[config.mk]
export PLATFORM = ihp-sg13g2
export DESIGN_NAME = intersection_ctrl
export DESIGN_NICKNAME = d
export VERILOG_FILES = /design/src/rtl/intersection_ctrl.sv
export SDC_FILE = /design/constraint.sdc
export NUM_CORES = 1
export LEC_CHECK = 0
export BUFFER_PORTS_ARGS = -buffer_cell sg13g2_buf_2
export CORE_MARGIN = 17
export CORE_UTILIZATION = 40
export CTS_CLUSTER_DIAMETER = 50
export DETAILED_ROUTE_END_ITERATION = 6
export PLACE_DENSITY = 0.59
export REMOVE_ABC_BUFFERS = 1
export SYNTH_ARGS = -nofsm -noshare
export SYNTH_HDL_FRONTEND = slang
export SYNTH_SLANG_ARGS = --single-unit
[constraint.sdc]
create_clock -name clock -period 1.8 [get_ports clock]
set_clock_uncertainty 0.1 [all_clocks]
set_input_delay 0.54 -clock clock [delete_from_list [all_inputs] [get_ports clock]]
set_output_delay 0.54 -clock clock [all_outputs]
set_load 0.005 [all_outputs]
[src/rtl/intersection_ctrl.sv]
// Four-way intersection phase sequencer: STRAIGHT, TURN and PED phases separated by
// all-red CLEAR intervals, serving latched pedestrian and left-turn requests.
module intersection_ctrl #(
    parameter int GREEN_MIN  = 8,
    parameter int TURN_TIME  = 6,
    parameter int PED_TIME   = 10,
    parameter int CLEAR_TIME = 2
) (
    input  logic clock,
    input  logic reset,
    input  logic pedestrian_button,
    input  logic turn_sensor,
    output logic pedestrian_green,
    output logic up_green,
    output logic down_green,
    output logic turn_green
);

    // state    | meaning
    // STRAIGHT | up/down through green, waits GREEN_MIN before serving requests
    // TURN     | protected left turn from up direction, with up through green
    // PED      | walk signal, all vehicle greens off
    // CLEAR    | all red for CLEAR_TIME cycles, then enters next_phase
    typedef enum logic [1:0] {
        ST_STRAIGHT,
        ST_TURN,
        ST_PED,
        ST_CLEAR
    } phase_t;

    localparam logic [7:0] GREEN_LAST = 8'(GREEN_MIN - 1);
    localparam logic [7:0] TURN_LAST  = 8'(TURN_TIME - 1);
    localparam logic [7:0] PED_LAST   = 8'(PED_TIME - 1);
    localparam logic [7:0] CLEAR_LAST = 8'(CLEAR_TIME - 1);

    phase_t     state;
    phase_t     next_phase;
    logic [7:0] timer;
    logic       ped_req;
    logic       turn_req;
    logic       ped_eff;
    logic       turn_eff;
    logic       entering_ped;
    logic       entering_turn;

    assign ped_eff       = ped_req | pedestrian_button;
    assign turn_eff      = turn_req | turn_sensor;
    assign entering_ped  = (state == ST_CLEAR) && (timer == CLEAR_LAST) && (next_phase == ST_PED);
    assign entering_turn = (state == ST_CLEAR) && (timer == CLEAR_LAST) && (next_phase == ST_TURN);

    // {pedestrian, up, down, turn}
    function automatic logic [3:0] lights_for(input phase_t p);
        case (p)
            ST_STRAIGHT: lights_for = 4'b0110;
            ST_TURN:     lights_for = 4'b0101;
            ST_PED:      lights_for = 4'b1000;
            default:     lights_for = 4'b0000;
        endcase
    endfunction

    always_ff @(posedge clock) begin
        if (reset) begin
            state      <= ST_CLEAR;
            next_phase <= ST_STRAIGHT;
            timer      <= '0;
            ped_req    <= 1'b0;
            turn_req   <= 1'b0;
            {pedestrian_green, up_green, down_green, turn_green} <= 4'b0000;
        end else begin
            // A press during a phase's own service is already covered, except on its final cycle.
            if (entering_ped)
                ped_req <= 1'b0;
            else if (state == ST_PED)
                ped_req <= ped_req | (pedestrian_button & (timer == PED_LAST));
            else
                ped_req <= ped_req | pedestrian_button;

            if (entering_turn)
                turn_req <= 1'b0;
            else if (state == ST_TURN)
                turn_req <= turn_req | (turn_sensor & (timer == TURN_LAST));
            else
                turn_req <= turn_req | turn_sensor;

            case (state)
                ST_STRAIGHT: begin
                    if (timer != GREEN_LAST) begin
                        timer <= timer + 8'd1;
                    end else if (turn_eff) begin
                        state      <= ST_CLEAR;
                        next_phase <= ST_TURN;
                        timer      <= '0;
                        {pedestrian_green, up_green, down_green, turn_green} <= 4'b0000;
                    end else if (ped_eff) begin
                        state      <= ST_CLEAR;
                        next_phase <= ST_PED;
                        timer      <= '0;
                        {pedestrian_green, up_green, down_green, turn_green} <= 4'b0000;
                    end
                end
                ST_TURN: begin
                    if (timer == TURN_LAST) begin
                        state      <= ST_CLEAR;
                        next_phase <= ped_eff ? ST_PED : ST_STRAIGHT;
                        timer      <= '0;
                        {pedestrian_green, up_green, down_green, turn_green} <= 4'b0000;
                    end else begin
                        timer <= timer + 8'd1;
                    end
                end
                ST_PED: begin
                    if (timer == PED_LAST) begin
                        state      <= ST_CLEAR;
                        next_phase <= ST_STRAIGHT;
                        timer      <= '0;
                        {pedestrian_green, up_green, down_green, turn_green} <= 4'b0000;
                    end else begin
                        timer <= timer + 8'd1;
                    end
                end
                ST_CLEAR: begin
                    if (timer == CLEAR_LAST) begin
                        state <= next_phase;
                        timer <= '0;
                        {pedestrian_green, up_green, down_green, turn_green} <= lights_for(next_phase);
                    end else begin
                        timer <= timer + 8'd1;
                    end
                end
            endcase
        end
    end

endmodule
Word-level counts from Yosys, hierarchy flattened. Index checks and enable logic that the tools add are counted.

Bits of input ports: 4. Register bits after elaboration: 18. RAM bits: 0. Bits in read-only memories: 0. Latch bits: 0. Memories kept: 0. Word-level logic and storage cells: 78.

Divide/modulo/power cells: 0. Muxes and demuxes: 37. Eq/ne operators: 15. Multiply operators: 0. $add $sub $neg: 1. Shifts and indexed selects: 0. Bitwise gates (word level): 6. $lt $le $gt $ge: 0. Reduce and logical (&&, ||, !) cells: 10.

Operator list (count): 8-bit two-way mux (6); 8-bit case mux with 4 select lines (1); 2-bit two-way mux (12); 1-bit case mux with 4 select lines (4); 4-bit case mux with 3 select lines (1); 1-bit two-way mux (11); 5-bit AND reduction (2); 8-bit by 1-bit adder with 8-bit output (second input constant) (1); 8-bit by 1-bit == test with 1-bit output (second input constant) (1); 8-bit by 3-bit == test with 1-bit output (second input constant) (1); 8-bit by 4-bit == test with 1-bit output (second input constant) (1); 8-bit by 3-bit inequality test with 1-bit output (second input constant) (1); 2-bit case mux with 4 select lines (1); 2-bit == test (second input constant) (3); 2-bit by 1-bit inequality test with 1-bit output (second input constant) (3); 2-bit case mux with 3 select lines (1); 2-bit by 1-bit == test with 1-bit output (second input constant) (2); 2-bit logical NOT (2); 4-bit inequality test (second input constant) (1); 1-bit OR (4); 2-bit OR reduction (2); 1-bit logical AND (3); 3-bit inequality test (second input constant) (1); 3-bit nonzero test (1); 2 further kinds (3).

Depth between registers and ports, before layout. Gate-level depths: netlist of the first run.

Depth in word-level cells: 5. Gate-level depth with buffers: 6.

Worst setup path before layout of the first run. No wires, ideal clock.

Kind: in2reg. Start point: in pedestrian_button. End point: reg next_phase[0]. Path buffers: 0. Arrival time: 1113 ps. Setup slack: 465 ps. Cell stages on the path: 4. Library setup time: 122 ps. Cell sequence: nor4_2 nor3_2 nor2_1 mux2_1.

Cells in the longest elaborated chain, start to end: 3.

Ends and longest elaborated chain: from (decl) (line 11) `input logic pedestrian_button,`; 1-bit OR (line 46) `assign ped_eff = ped_req | pedestrian_button;`; 3-bit inequality test (no line); 5-bit AND reduction (no line); to (signal assigned) (line 104) `next_phase <= ped_eff ? ST_PED : ST_STRAIGHT;`; to (decl) (line 37) `phase_t next_phase;`.

Every way passes these cells. A chain may end at the register's enable or synchronous reset.

Worst setup path after layout of the first run.
Start point: reg timer[5]. End point: reg next_phase[1].

Cells in the longest elaborated chain, start to end: 3. Elaborated cells on any way between the ends: 7. Classes of those cells: eq/ne (6); reduce/logical (1).

Ends and longest elaborated chain: from (decl) (line 38) `logic [7:0] timer;`; from (signal assigned) (line 88) `timer <= timer + 8'd1;`; from (signal assigned) (line 108) `timer <= timer + 8'd1;`; from (signal assigned) (line 118) `timer <= timer + 8'd1;`; 8-bit by 3-bit inequality test with 1-bit output (tied with other cells) (line 87) `if (timer != GREEN_LAST) begin`; 2-bit inequality test (no line) or 2-bit by 1-bit inequality test with 1-bit output (tied branches); 5-bit AND reduction (no line) (*).

Mark *: on every way between the ends. The rest lies on a longest branch, timed or not.

==> metrics.txt, run 1 <==
distinct cell type count after synthesis=34; # H-tree levels=2; area used by multi-input combinational logic=1040 um2; die width=105 um; type of the worst setup path=reg2reg; count of unresolved DRC violations after routing=0; Clock Latency Late Sink=190 ps; setup repair after global routing missed its margin=false; Core Util, Final=47.3%; worst supply voltage drop on vdd=5.49 mV; post-layout minimum cycle time=1390 ps; Setup Viol. Count Final=0; final-report max-slew violation count=0; synthesis warning total=1; register clock-pin slew on the reported worst setup and hold paths=40 ps; DR WL Metal3=1500 um; master of the slowest instance on the critical path=sg13g2_nor4_2; count of hold buffers inserted by post-cts repair=0; Resized Gates After CTS=0; vertical die dimension=105 um; syn avg cell area=15.8 um2; maximum fanout encountered on the critical timing path=5; routed len/inst=20.6 um; delay contributed by the slowest stage of the critical path=250 ps; synthesis-stage register bit count=18; Metal2 WL=1780 um; vias after detailed routing=919; master cell of the clock root buffer=sg13g2_buf_4; total CTS buffers=5; pin slew with the least headroom to its limit=226 ps; worst rel slew slack=91.0%; Setup Total Neg Slack=0 ps; count of clock tree sinks=18; row count=18; Fin. Hold Viols=0; Iteration-0 DRC Markers=101; ratio of final minimum period to clock period=77.4%; total buffers and inverters traversed by the critical path=1; TritonCTS clock tree=done; final wirelength=3320 um; number of tap instances=0; first-pass GRT wire length=5740 um; number of violations of the max-capacitance limit=0; arrival time reported for the critical path endpoint=1370 ps; Detailed Place HPWL=2590 um; TritonRoute pass-1 iters=4; WHS=196 ps; average via count per standard cell=5.71; flip-flop cell with the highest count after synthesis=sg13g2_dfrbpq_1; result of the run=finished clean; core region area=4800 um2; cell area after synthesis=2030 um2; All-Layer GR Usage=4.84%; area enclosed by the die boundary=11100 um2; maximum clock path buffer count=2; Post-layout nets=165; commonest non-fill, non-tap cells in the layout=18 x sg13g2_dfrbpq_1, 18 x sg13g2_tiehi, 14 x sg13g2_nor2_1; Layout fillers=299; power density over the cells=395 nW/um2; total cell area at the placement stage=2190 um2; FF+latch area=882 um2; CP Capture Type=flip-flop; largest net degree at the start of global routing=9; vias in the first global route=991; fraction of final layout cells sized beyond drive strength 1=13.7%; I/O pins=8; number of nets still failing antenna checks after routing=0; initial core utilization=42.4%; worst path required time=1770 ps; Final GP Congestion=0.455; kind of start point of the critical path=flip-flop; Metal4 wirelength from detailed routing=38 um; top achievable clock speed=717 MHz; sequential fraction of the synthesis area=43.4%; post-CTS setup buffer count=0; quantity of I/O buffers inserted on ports=7; leak pwr=0.163 uW; overflow left after global routing=0; number of max-fanout violations in the final report=0; Post-Layout Inst Area=2270 um2; crit-path cells=nor4_2 > nand3b_1 > buf_1 > a21oi_1 > nor2_1 > mux2_1; cell family contributing the most delay on the critical path=simple AND/OR/NAND/NOR gates; instance count of the mapped netlist=129; Area growth, synth to finish=11.7%; HP Class=reg2reg; antenna violations before repair=0; diode count=0
-- metrics by stage --
| stage | instances | setup WS, ps | total power, uW |
|---|---|---|---|
| after CTS | 161 | 398 | 904 |
| after global routing | 161 | 234 | 942 |
| after floorplan | 140 | 465 | 663 |
| final | 161 | 406 | 898 |
| after detailed placement | 154 | 272 | 700 |
| after global placement | 154 | 302 | 699 |
-- state kept, by name (all words and copies together) (netlist names) --
| signal | flops |
|---|---|
| down_green | 1 |
| turn_green | 1 |
| pedestrian_green | 1 |
| up_green | 1 |
| timer | 8 |
| turn_req | 1 |
| next_phase | 2 |
| state | 2 |
| ped_req | 1 |
-- worst register-to-register path: stages (launching register included) --
cell and delay, ps:
sg13g2_dfrbpq_1 230, sg13g2_nor4_2 250, sg13g2_nand3b_1 240, sg13g2_buf_1 160, sg13g2_a21oi_1 90, sg13g2_nor2_1 80
sg13g2_mux2_1 150
-- cell usage after synthesis, drive strengths merged (2+ instances only) --
cell / count / area (um2)
a21o: 4 / 52.6
a21oi: 12 / 114
and2: 3 / 29.0
and4: 2 / 30.8
buf: 6 / 85.3
dfrbpq: 18 / 882
inv: 4 / 21.8
mux2: 4 / 72.6
nand2: 9 / 72.6
nand2b: 4 / 36.3
nand3: 9 / 81.6
nand3b: 4 / 50.8
nor2: 14 / 102
nor2b: 6 / 54.4
nor3: 6 / 61.7
nor4: 5 / 76.2
o21ai: 9 / 81.6
xor2: 4 / 58.1
-- kinds of logic (layout without fill, tap and decap cells) --
family                 Yosys count  count (layout)  synth area share [%]
AND/OR/NAND/NOR                 64              64                  30.4
AO/OA/AOI/OAI                   27              27                  13.5
flip-flops                      18              18                  43.4
buffers and inverters           10              25                  5.26
XOR/XNOR                         5               5                  3.57
multiplexers                     4               4                  3.57
other                            1              18                 0.357
-- routing by layer --
metal	track usage, %	part of all wire (%)
Metal4	0	1.1
Metal2	12.0	54
Metal5	0	0
Metal3	7.88	45
-- layout make-up --
type                            instances  share of cell area [%]
Clock buffer                            5                    3.19
Multi-Input combinational cell        100                    45.7
Clock inverter                          2                   0.479
Inverter                                4                   0.958
Tie cell                               18                    5.75
Sequential cell                        18                    38.8
Timing Repair Buffer                   14                    5.11
-- worst paths after layout --
kind	from	end	slack, ps	depth (start not counted)
worst max register to register	timer[5]	next_phase[1]	410	6
worst max-delay path	timer[5]	next_phase[1]	410	6
worst min-delay path	up_green	up_green	200	2
worst min register to register	up_green	up_green	200	2
-- power breakdown --
part | total [uW] | switching (uW) | internal [uW]
Clock | 204 | 98.3 | 105
Sequential | 580 | 15.3 | 565
Combinational | 114 | 65.6 | 48.7
Power figures use the tool's default switching activity.
==> run 2: changes to the inputs <==
- ABC_AREA: default -> 1
- PLACE_DENSITY: 0.59 -> 0.6
- clock period: 1.8 -> 1.4 ns (I/O delays scaled with it)
==> run 2 against run 1 <==
  * Maximum frequency grew 4.3%
  * Critical path depth grew 5
  * Synthesized area shrank 7.0%
  * Flip-flop and latch count is the same
  * Synthesized cell count grew 2.3%
  * Global-route usage shrank 0.49 points
  * Worst hold slack gained 11 ps
  * Largest power group unchanged
==> metrics.txt, run 2 <==
Fin. Hold Viols=0 (unchanged); cell area after synthesis=1890 um2 (was 2030 um2); crit-path cells=nor2_2 > nand2_2 > nor3_2 > nor2b_1 > nor2_2 > buf_1 > nand3_1 > buf_4 > buf_1 > a21oi_2 > nand2_1 (was nor4_2 > nand3b_1 > buf_1 > a21oi_1 > nor2_1 > mux2_1); Setup Viol. Count Final=0 (unchanged); vertical die dimension=103 um (was 105 um); maximum clock path buffer count=2 (unchanged); total CTS buffers=5 (unchanged); largest net degree at the start of global routing=8 (was 9); result of the run=finished clean (unchanged); vias after detailed routing=900 (was 919); CP Capture Type=flip-flop (unchanged); initial core utilization=43.2% (was 42.4%); number of max-fanout violations in the final report=0 (unchanged); Switching Share=31.2% (was 19.9%); quantity of I/O buffers inserted on ports=7 (unchanged); power density over the cells=831 nW/um2 (was 395 nW/um2); Detailed Place HPWL=2400 um (was 2590 um); sequential fraction of design power=49.7% (was 64.6%); ratio of final minimum period to clock period=95.5% (was 77.4%); total internal power=1260 uW (was 719 uW); fraction of final layout cells sized beyond drive strength 1=19.9% (was 13.7%); number of tap instances=0 (unchanged); Metal2 WL=1550 um (was 1780 um); maximum fanout encountered on the critical timing path=7 (was 5); Psw=573 uW (was 179 uW); cell family contributing the most delay on the critical path=simple AND/OR/NAND/NOR gates (unchanged); Largest register FFs=8 (unchanged); master cell of the clock root buffer=sg13g2_buf_2 (was sg13g2_buf_4); synthesis-stage register bit count=18 (unchanged); clock network power share=10.5% (was 22.7%); synthesis warning total=1 (unchanged); most common cell after layout, fill and taps aside=sg13g2_nand2_1; Hold Path End=up_green (unchanged); delay contributed by the slowest stage of the critical path=210 ps (was 250 ps); count of clock tree sinks=18 (unchanged); diode count=0 (unchanged); post-layout minimum cycle time=1340 ps (was 1390 ps); Final GP Congestion=0.473 (was 0.455); slack of the worst reg-to-reg path=60 ps (was 410 ps); All-Layer GR Usage=4.35% (was 4.84%); I/O pins=8 (unchanged); area enclosed by the die boundary=10600 um2 (was 11100 um2); register clock-pin slew on the reported worst setup and hold paths=60 ps (was 40 ps); Post-layout nets=175 (was 165); share of the synthesized area in the top cell type=46.6% (was 43.4%); capture instance of the worst register-to-register path=state[0] (was next_phase[1]); syn avg cell area=14.3 um2 (was 15.8 um2); worst supply voltage drop on vdd=9.11 mV (was 5.49 mV); row count=17 (was 18); count of unresolved DRC violations after routing=0 (unchanged); master of the slowest instance on the critical path=sg13g2_dfrbpq_1 (was sg13g2_nor4_2); DR WL Metal3=1390 um (was 1500 um); TritonCTS clock tree=done (unchanged); Yosys top cell by area=sg13g2_dfrbpq_1 (unchanged); start of the worst register-to-register path=timer[7] (was timer[5]); number of nets still failing antenna checks after routing=0 (unchanged); die width=103 um (was 105 um); WHS=206 ps (was 196 ps); instance count of the mapped netlist=132 (was 129); pin slew with the least headroom to its limit=162 ps (was 226 ps); vias in the first global route=913 (was 991); cell count of the worst hold path=2 (unchanged); Metal4 wirelength from detailed routing=121 um (was 38 um); type of the worst setup path=reg2reg (unchanged); routed len/inst=17.9 um (was 20.6 um); overflow left after global routing=0 (unchanged); final-report max-slew violation count=0 (unchanged); flip-flop cell with the highest count after synthesis=sg13g2_dfrbpq_1 (unchanged); kind of start point of the critical path=flip-flop (unchanged); Area growth, synth to finish=16.8% (was 11.7%); top achievable clock speed=748 MHz (was 717 MHz); antenna violations before repair=0 (unchanged); arrival time reported for the critical path endpoint=1310 ps (was 1370 ps); commonest non-fill, non-tap cells in the layout=23 x sg13g2_nand2_1, 21 x sg13g2_nor2_1, 18 x sg13g2_dfrbpq_1, 18 x sg13g2_tiehi, 12 x sg13g2_buf_2 (was 18 x sg13g2_dfrbpq_1, 18 x sg13g2_tiehi, 14 x sg13g2_nor2_1); Iteration-0 DRC Markers=43 (was 101); HP Class=reg2reg (unchanged); worst path required time=1380 ps (was 1770 ps); cells on worst reg2reg path=11 (was 6); ranking of synthesized cells by area=sg13g2_dfrbpq_1 47%, sg13g2_nand2_1 8.8%, sg13g2_nor2_1 8.1% (was sg13g2_dfrbpq_1 43%, sg13g2_nor2_1 5.0%, sg13g2_a21oi_1 4.9%); top cells by instance count after synthesis=23 x sg13g2_nand2_1, 21 x sg13g2_nor2_1, 18 x sg13g2_dfrbpq_1 (was 18 x sg13g2_dfrbpq_1, 14 x sg13g2_nor2_1, 11 x sg13g2_a21oi_1); worst rel slew slack=93.5% (was 91.0%); Hold Crit Start=up_green (unchanged); final wirelength=3060 um (was 3320 um); total cell area at the placement stage=2090 um2 (was 2190 um2); average via count per standard cell=5.26 (was 5.71); worst setup path startpoint=timer[7] (was timer[5]); combinational share of power=39.8% (was 12.7%); Largest Register=timer (unchanged); biggest registers after layout=timer (8), next_phase (2), state (2) (unchanged); first-pass GRT wire length=5030 um (was 5740 um); number of violations of the max-capacitance limit=0 (unchanged); core region area=4380 um2 (was 4800 um2); TritonRoute pass-1 iters=4 (unchanged); # H-tree levels=2 (unchanged); Clock Latency Late Sink=190 ps (about the same); most common cell in the synthesized netlist=sg13g2_nand2_1 (was sg13g2_dfrbpq_1); leak pwr=0.142 uW (was 0.163 uW); Post-Layout Inst Area=2210 um2 (was 2270 um2); sequential fraction of the synthesis area=46.6% (was 43.4%); distinct cell type count after synthesis=27 (was 34); count of hold buffers inserted by post-cts repair=0 (unchanged); total buffers and inverters traversed by the critical path=3 (was 1)
==> run 2: cell types whose count changed after synthesis, moves of 4 or more <==
cell / change
sg13g2_nor2_2: +6
sg13g2_o21ai_1: -7
sg13g2_inv_1: +5
sg13g2_a21oi_1: -7
sg13g2_nand2_1: +16
sg13g2_nor2_1: +7
sg13g2_xor2_1: -4
sg13g2_mux2_1: -4
sg13g2_nand3b_1: -4
sg13g2_nand4_1: +4
==> run 2: timing repair <==
item                       CTS  global route
setup endpoints to repair    0             8
setup buffers                0             5
resized for setup            0             2
==> run 2: worst max-delay path by stage <==
stage | to | slack [ps] | cells after the start
2_1_floorplan | pedestrian_green | 130 | 8
3_3_place_gp | timer[1] | 30 | 8
3_5_place_dp | down_green | -1 | 8
4_1_cts | pedestrian_green | 6 | 8
5_1_grt | state[0] | -30 | 11
6_report | state[0] | 60 | 11
==> run 2: layer usage <==
metal,vias to the layer above,GRT usage (%),share of wire [%]
Metal5,-,0,0
Metal4,0,0.185,4.0
Metal3,20,7.03,45
Metal2,380,10.7,51
Metal1,500,-,-
==> run 2: worst register-to-register path: stages, from the launching register on <==
cell	delay, ps
sg13g2_dfrbpq_1	210
sg13g2_nor2_2	70
sg13g2_nand2_2	110
sg13g2_nor3_2	110
sg13g2_nor2b_1	70
sg13g2_nor2_2	100
sg13g2_buf_1	90
sg13g2_nand3_1	70
sg13g2_buf_4	110
sg13g2_buf_1	80
sg13g2_a21oi_2	60
sg13g2_nand2_1	50
==> run 2: cell families after synthesis <==
kind of cell,count (synthesis),synth area share (%)
AOI/OAI and AO/OA,10,5.76
DFF,18,46.6
other,1,0.384
buffers and inverters,15,5.47
and+or+nand+nor,88,41.7
==> run 2: per-stage QoR <==
stage / cells / power, uW / setup slack, ps / setup TNS, ps / utilization (%)
4_1_cts: 166 / 1740 / 6.27 / 0 / 49.0
2_1_floorplan: 147 / 1370 / 131 / 0 / -
3_5_place_dp: 159 / 1550 / -1.28 / -2.32 / 47.8
5_1_grt: 171 / 1970 / -28.9 / -81.5 / 50.4
3_3_place_gp: 159 / 1530 / 32.6 / 0 / 47.8
6_report: 171 / 1830 / 63.6 / 0 / 50.4
==> run 2: cell type report <==
| cell class | instances | area, um2 |
|---|---|---|
| flip-flops and latches | 18 | 882 |
| clock buffers | 5 | 45.4 |
| fillers | 269 | 2170 |
| inverters | 13 | 81.6 |
| clock inverters | 2 | 10.9 |
| repair buffers | 17 | 160 |
| multi-input cells | 98 | 898 |
| tie cells | 18 | 131 |
==> run 2: power groups by stage <==
stage	sequential, uW	clock (uW)	combinational [uW]
finish	911	193	731
global route	921	229	816
CTS	911	203	629
detailed placement	924	0	624
global placement	925	0	610
floorplan	911	0	459
==> run 3: changes to the inputs <==
- CORE_AREA: default -> 17 17 80 83
- CORE_MARGIN: 17 -> default
- CORE_UTILIZATION: 40 -> default
- DIE_AREA: default -> 0 0 97 100
- PLACE_DENSITY: 0.6 -> 0.7
==> run 3 against run 2 <==
  * Global-route usage rose by 0.41 points
  * First-iteration DRC count fell by 2.3%
  * Clock power fell by 3%
  * Maximum frequency rose by 4.9%
  * Combinational power fell by 10%
  * Via count fell by 2.3%
  * Critical path depth fell by 2
==> metrics.txt, run 3 (synthesis results as in run 2) <==
result of the run=finished clean (unchanged); DR WL Metal3=1240 um (was 1390 um); Post-layout nets=173 (was 175); row count=16 (was 17); total cell area at the placement stage=2090 um2 (unchanged); Setup Viol. Count Final=0 (unchanged); worst path required time=1360 ps (was 1380 ps); fraction of final layout cells sized beyond drive strength 1=20.7% (was 19.9%); worst rel slew slack=93.7% (was 93.5%); TritonRoute pass-1 iters=4 (unchanged); maximum clock path buffer count=2 (unchanged); Layout fillers=224 (was 269); number of violations of the max-capacitance limit=0 (unchanged); count of clock tree sinks=18 (unchanged); number of tap instances=0 (unchanged); quantity of I/O buffers inserted on ports=7 (unchanged); average via count per standard cell=5.20 (was 5.26); Metal2 WL=1500 um (was 1550 um); final-report max-slew violation count=0 (unchanged); count of unresolved DRC violations after routing=0 (unchanged); highest metal layer used by the detailed router=Metal4 (unchanged); type of the worst setup path=reg2reg (unchanged); worst supply voltage drop on vdd=16.0 mV (was 9.11 mV); pin slew with the least headroom to its limit=158 ps (was 162 ps); I/O pins=8 (unchanged); Largest register FFs=8 (unchanged); Clock Latency Late Sink=190 ps (about the same); Area growth, synth to finish=15.6% (was 16.8%); number of max-fanout violations in the final report=0 (unchanged); power density over the cells=802 nW/um2 (was 831 nW/um2); top achievable clock speed=785 MHz (was 748 MHz); Metal4 wirelength from detailed routing=102 um (was 121 um); vias after detailed routing=879 (was 900); arrival time reported for the critical path endpoint=1240 ps (was 1310 ps); delay contributed by the slowest stage of the critical path=200 ps (was 210 ps); vertical die dimension=100 um (was 103 um); master cell of the clock root buffer=sg13g2_buf_2 (unchanged); biggest registers after layout=timer (8), next_phase (2), state (2) (unchanged); final critical-path setup slack=126 ps (was 63.6 ps); TritonCTS clock tree=done (unchanged); slack of the worst reg-to-reg path=130 ps (was 60 ps); core region area=3770 um2 (was 4380 um2); vias in the first global route=912 (was 913); post-layout minimum cycle time=1270 ps (was 1340 ps); antenna violations before repair=0 (unchanged); first-pass GRT wire length=4820 um (was 5030 um); initial core utilization=50.1% (was 43.2%); routed len/inst=16.8 um (was 17.9 um); most common cell type on the critical path=sg13g2_nand2_2; kind of start point of the critical path=flip-flop (unchanged); maximum fanout encountered on the critical timing path=5 (was 7); number of nets still failing antenna checks after routing=0 (unchanged); area enclosed by the die boundary=9700 um2 (was 10600 um2); diode count=0 (unchanged); total buffers and inverters traversed by the critical path=2 (was 3); ratio of final minimum period to clock period=91.0% (was 95.5%); Setup Total Neg Slack=0 ps (unchanged); HP Class=reg2reg (unchanged); # H-tree levels=2 (unchanged); Detailed Place HPWL=2280 um (was 2400 um); Post-Layout Inst Area=2190 um2 (was 2210 um2); largest net degree at the start of global routing=8 (unchanged); Final GP Congestion=0.457 (was 0.473); final wirelength=2850 um (was 3060 um); total CTS buffers=5 (unchanged); FF+latch area=884 um2 (was 882 um2); area used by multi-input combinational logic=898 um2 (unchanged); commonest non-fill, non-tap cells in the layout=23 x sg13g2_nand2_1, 21 x sg13g2_nor2_1, 18 x sg13g2_tiehi (was 23 x sg13g2_nand2_1, 21 x sg13g2_nor2_1, 18 x sg13g2_dfrbpq_1, 18 x sg13g2_tiehi, 12 x sg13g2_buf_2); most common cell after layout, fill and taps aside=sg13g2_nand2_1 (unchanged); register clock-pin slew on the reported worst setup and hold paths=60 ps (about the same); leak pwr=0.105 uW (was 0.142 uW); Largest Register=timer (unchanged); overflow left after global routing=0 (unchanged); Iteration-0 DRC Markers=42 (was 43); count of hold buffers inserted by post-cts repair=0 (unchanged); master of the slowest instance on the critical path=sg13g2_dfrbpq_1 (unchanged); crit-path cells=nor2_2 > nand2_2 > nor2_1 > nand3_1 > buf_4 > nand2_2 > buf_1 > nand4_1 > a21oi_1 (was nor2_2 > nand2_2 > nor3_2 > nor2b_1 > nor2_2 > buf_1 > nand3_1 > buf_4 > buf_1 > a21oi_2 > nand2_1); Fin. Hold Viols=0 (unchanged); All-Layer GR Usage=4.76% (was 4.35%); setup repair after global routing missed its margin=false; CP Capture Type=flip-flop (unchanged); cell family contributing the most delay on the critical path=simple AND/OR/NAND/NOR gates (unchanged); minimum setup slack after placement=4.94 ps (was -1.28 ps); die width=97 um (was 103 um)
run 3: changes by cell type in the layout (fill, tap and decap cells not counted):
| cell | before | now |
|---|---|---|
| sg13g2_buf_1 | 8 | 6 |
| sg13g2_buf_4 | 1 | 2 |
| sg13g2_dfrbpq_2 | 0 | 1 |
| sg13g2_buf_8 | 1 | 0 |
| sg13g2_dfrbpq_1 | 18 | 17 |
run 3: where the power goes:
group | switching (uW) | internal, uW
Sequential | 53.1 | 858
Combinational | 370 | 285
Clock | 112 | 75.2
run 3: area by class of cell:
class / instances / area share, %
clock inverter: 2 / 0.498
tie: 18 / 5.98
inverter: 13 / 3.73
sequential: 18 / 40.4
clock buffer: 5 / 2.07
multi-input combinational: 98 / 41.1
timing repair buffer: 15 / 6.22
run 3: path summary, 6_finish.rpt:
check	start	cells after the start	to
hold reg to reg	timer[7]	1	timer[7]
setup reg to reg	timer[4]	9	down_green
hold / removal	timer[7]	1	timer[7]
setup / recovery	timer[4]	9	down_green
run 3: through the flow:
stage	std cells	power (uW)	utilization, %	hold WS [ps]
floorplan	147	1370	-	174
global placement	159	1530	55.4	187
detailed placement	159	1540	55.4	192
CTS	166	1730	56.9	212
global route	169	1890	57.9	212
finish	169	1750	57.9	191
run 3: per-layer routing:
metal | track usage [%] | up-vias
Metal5 | 0 | -
Metal4 | 0 | 0
Metal2 | 12.3 | 364
Metal3 | 7.44 | 18
Metal1 | - | 497
run 3: timing repair:
| item | in CTS | in global routing |
|---|---|---|
| setup buffers | 0 | 3 |
| endpoints found under the setup margin | 0 | 7 |
| gates resized for setup | 0 | 1 |
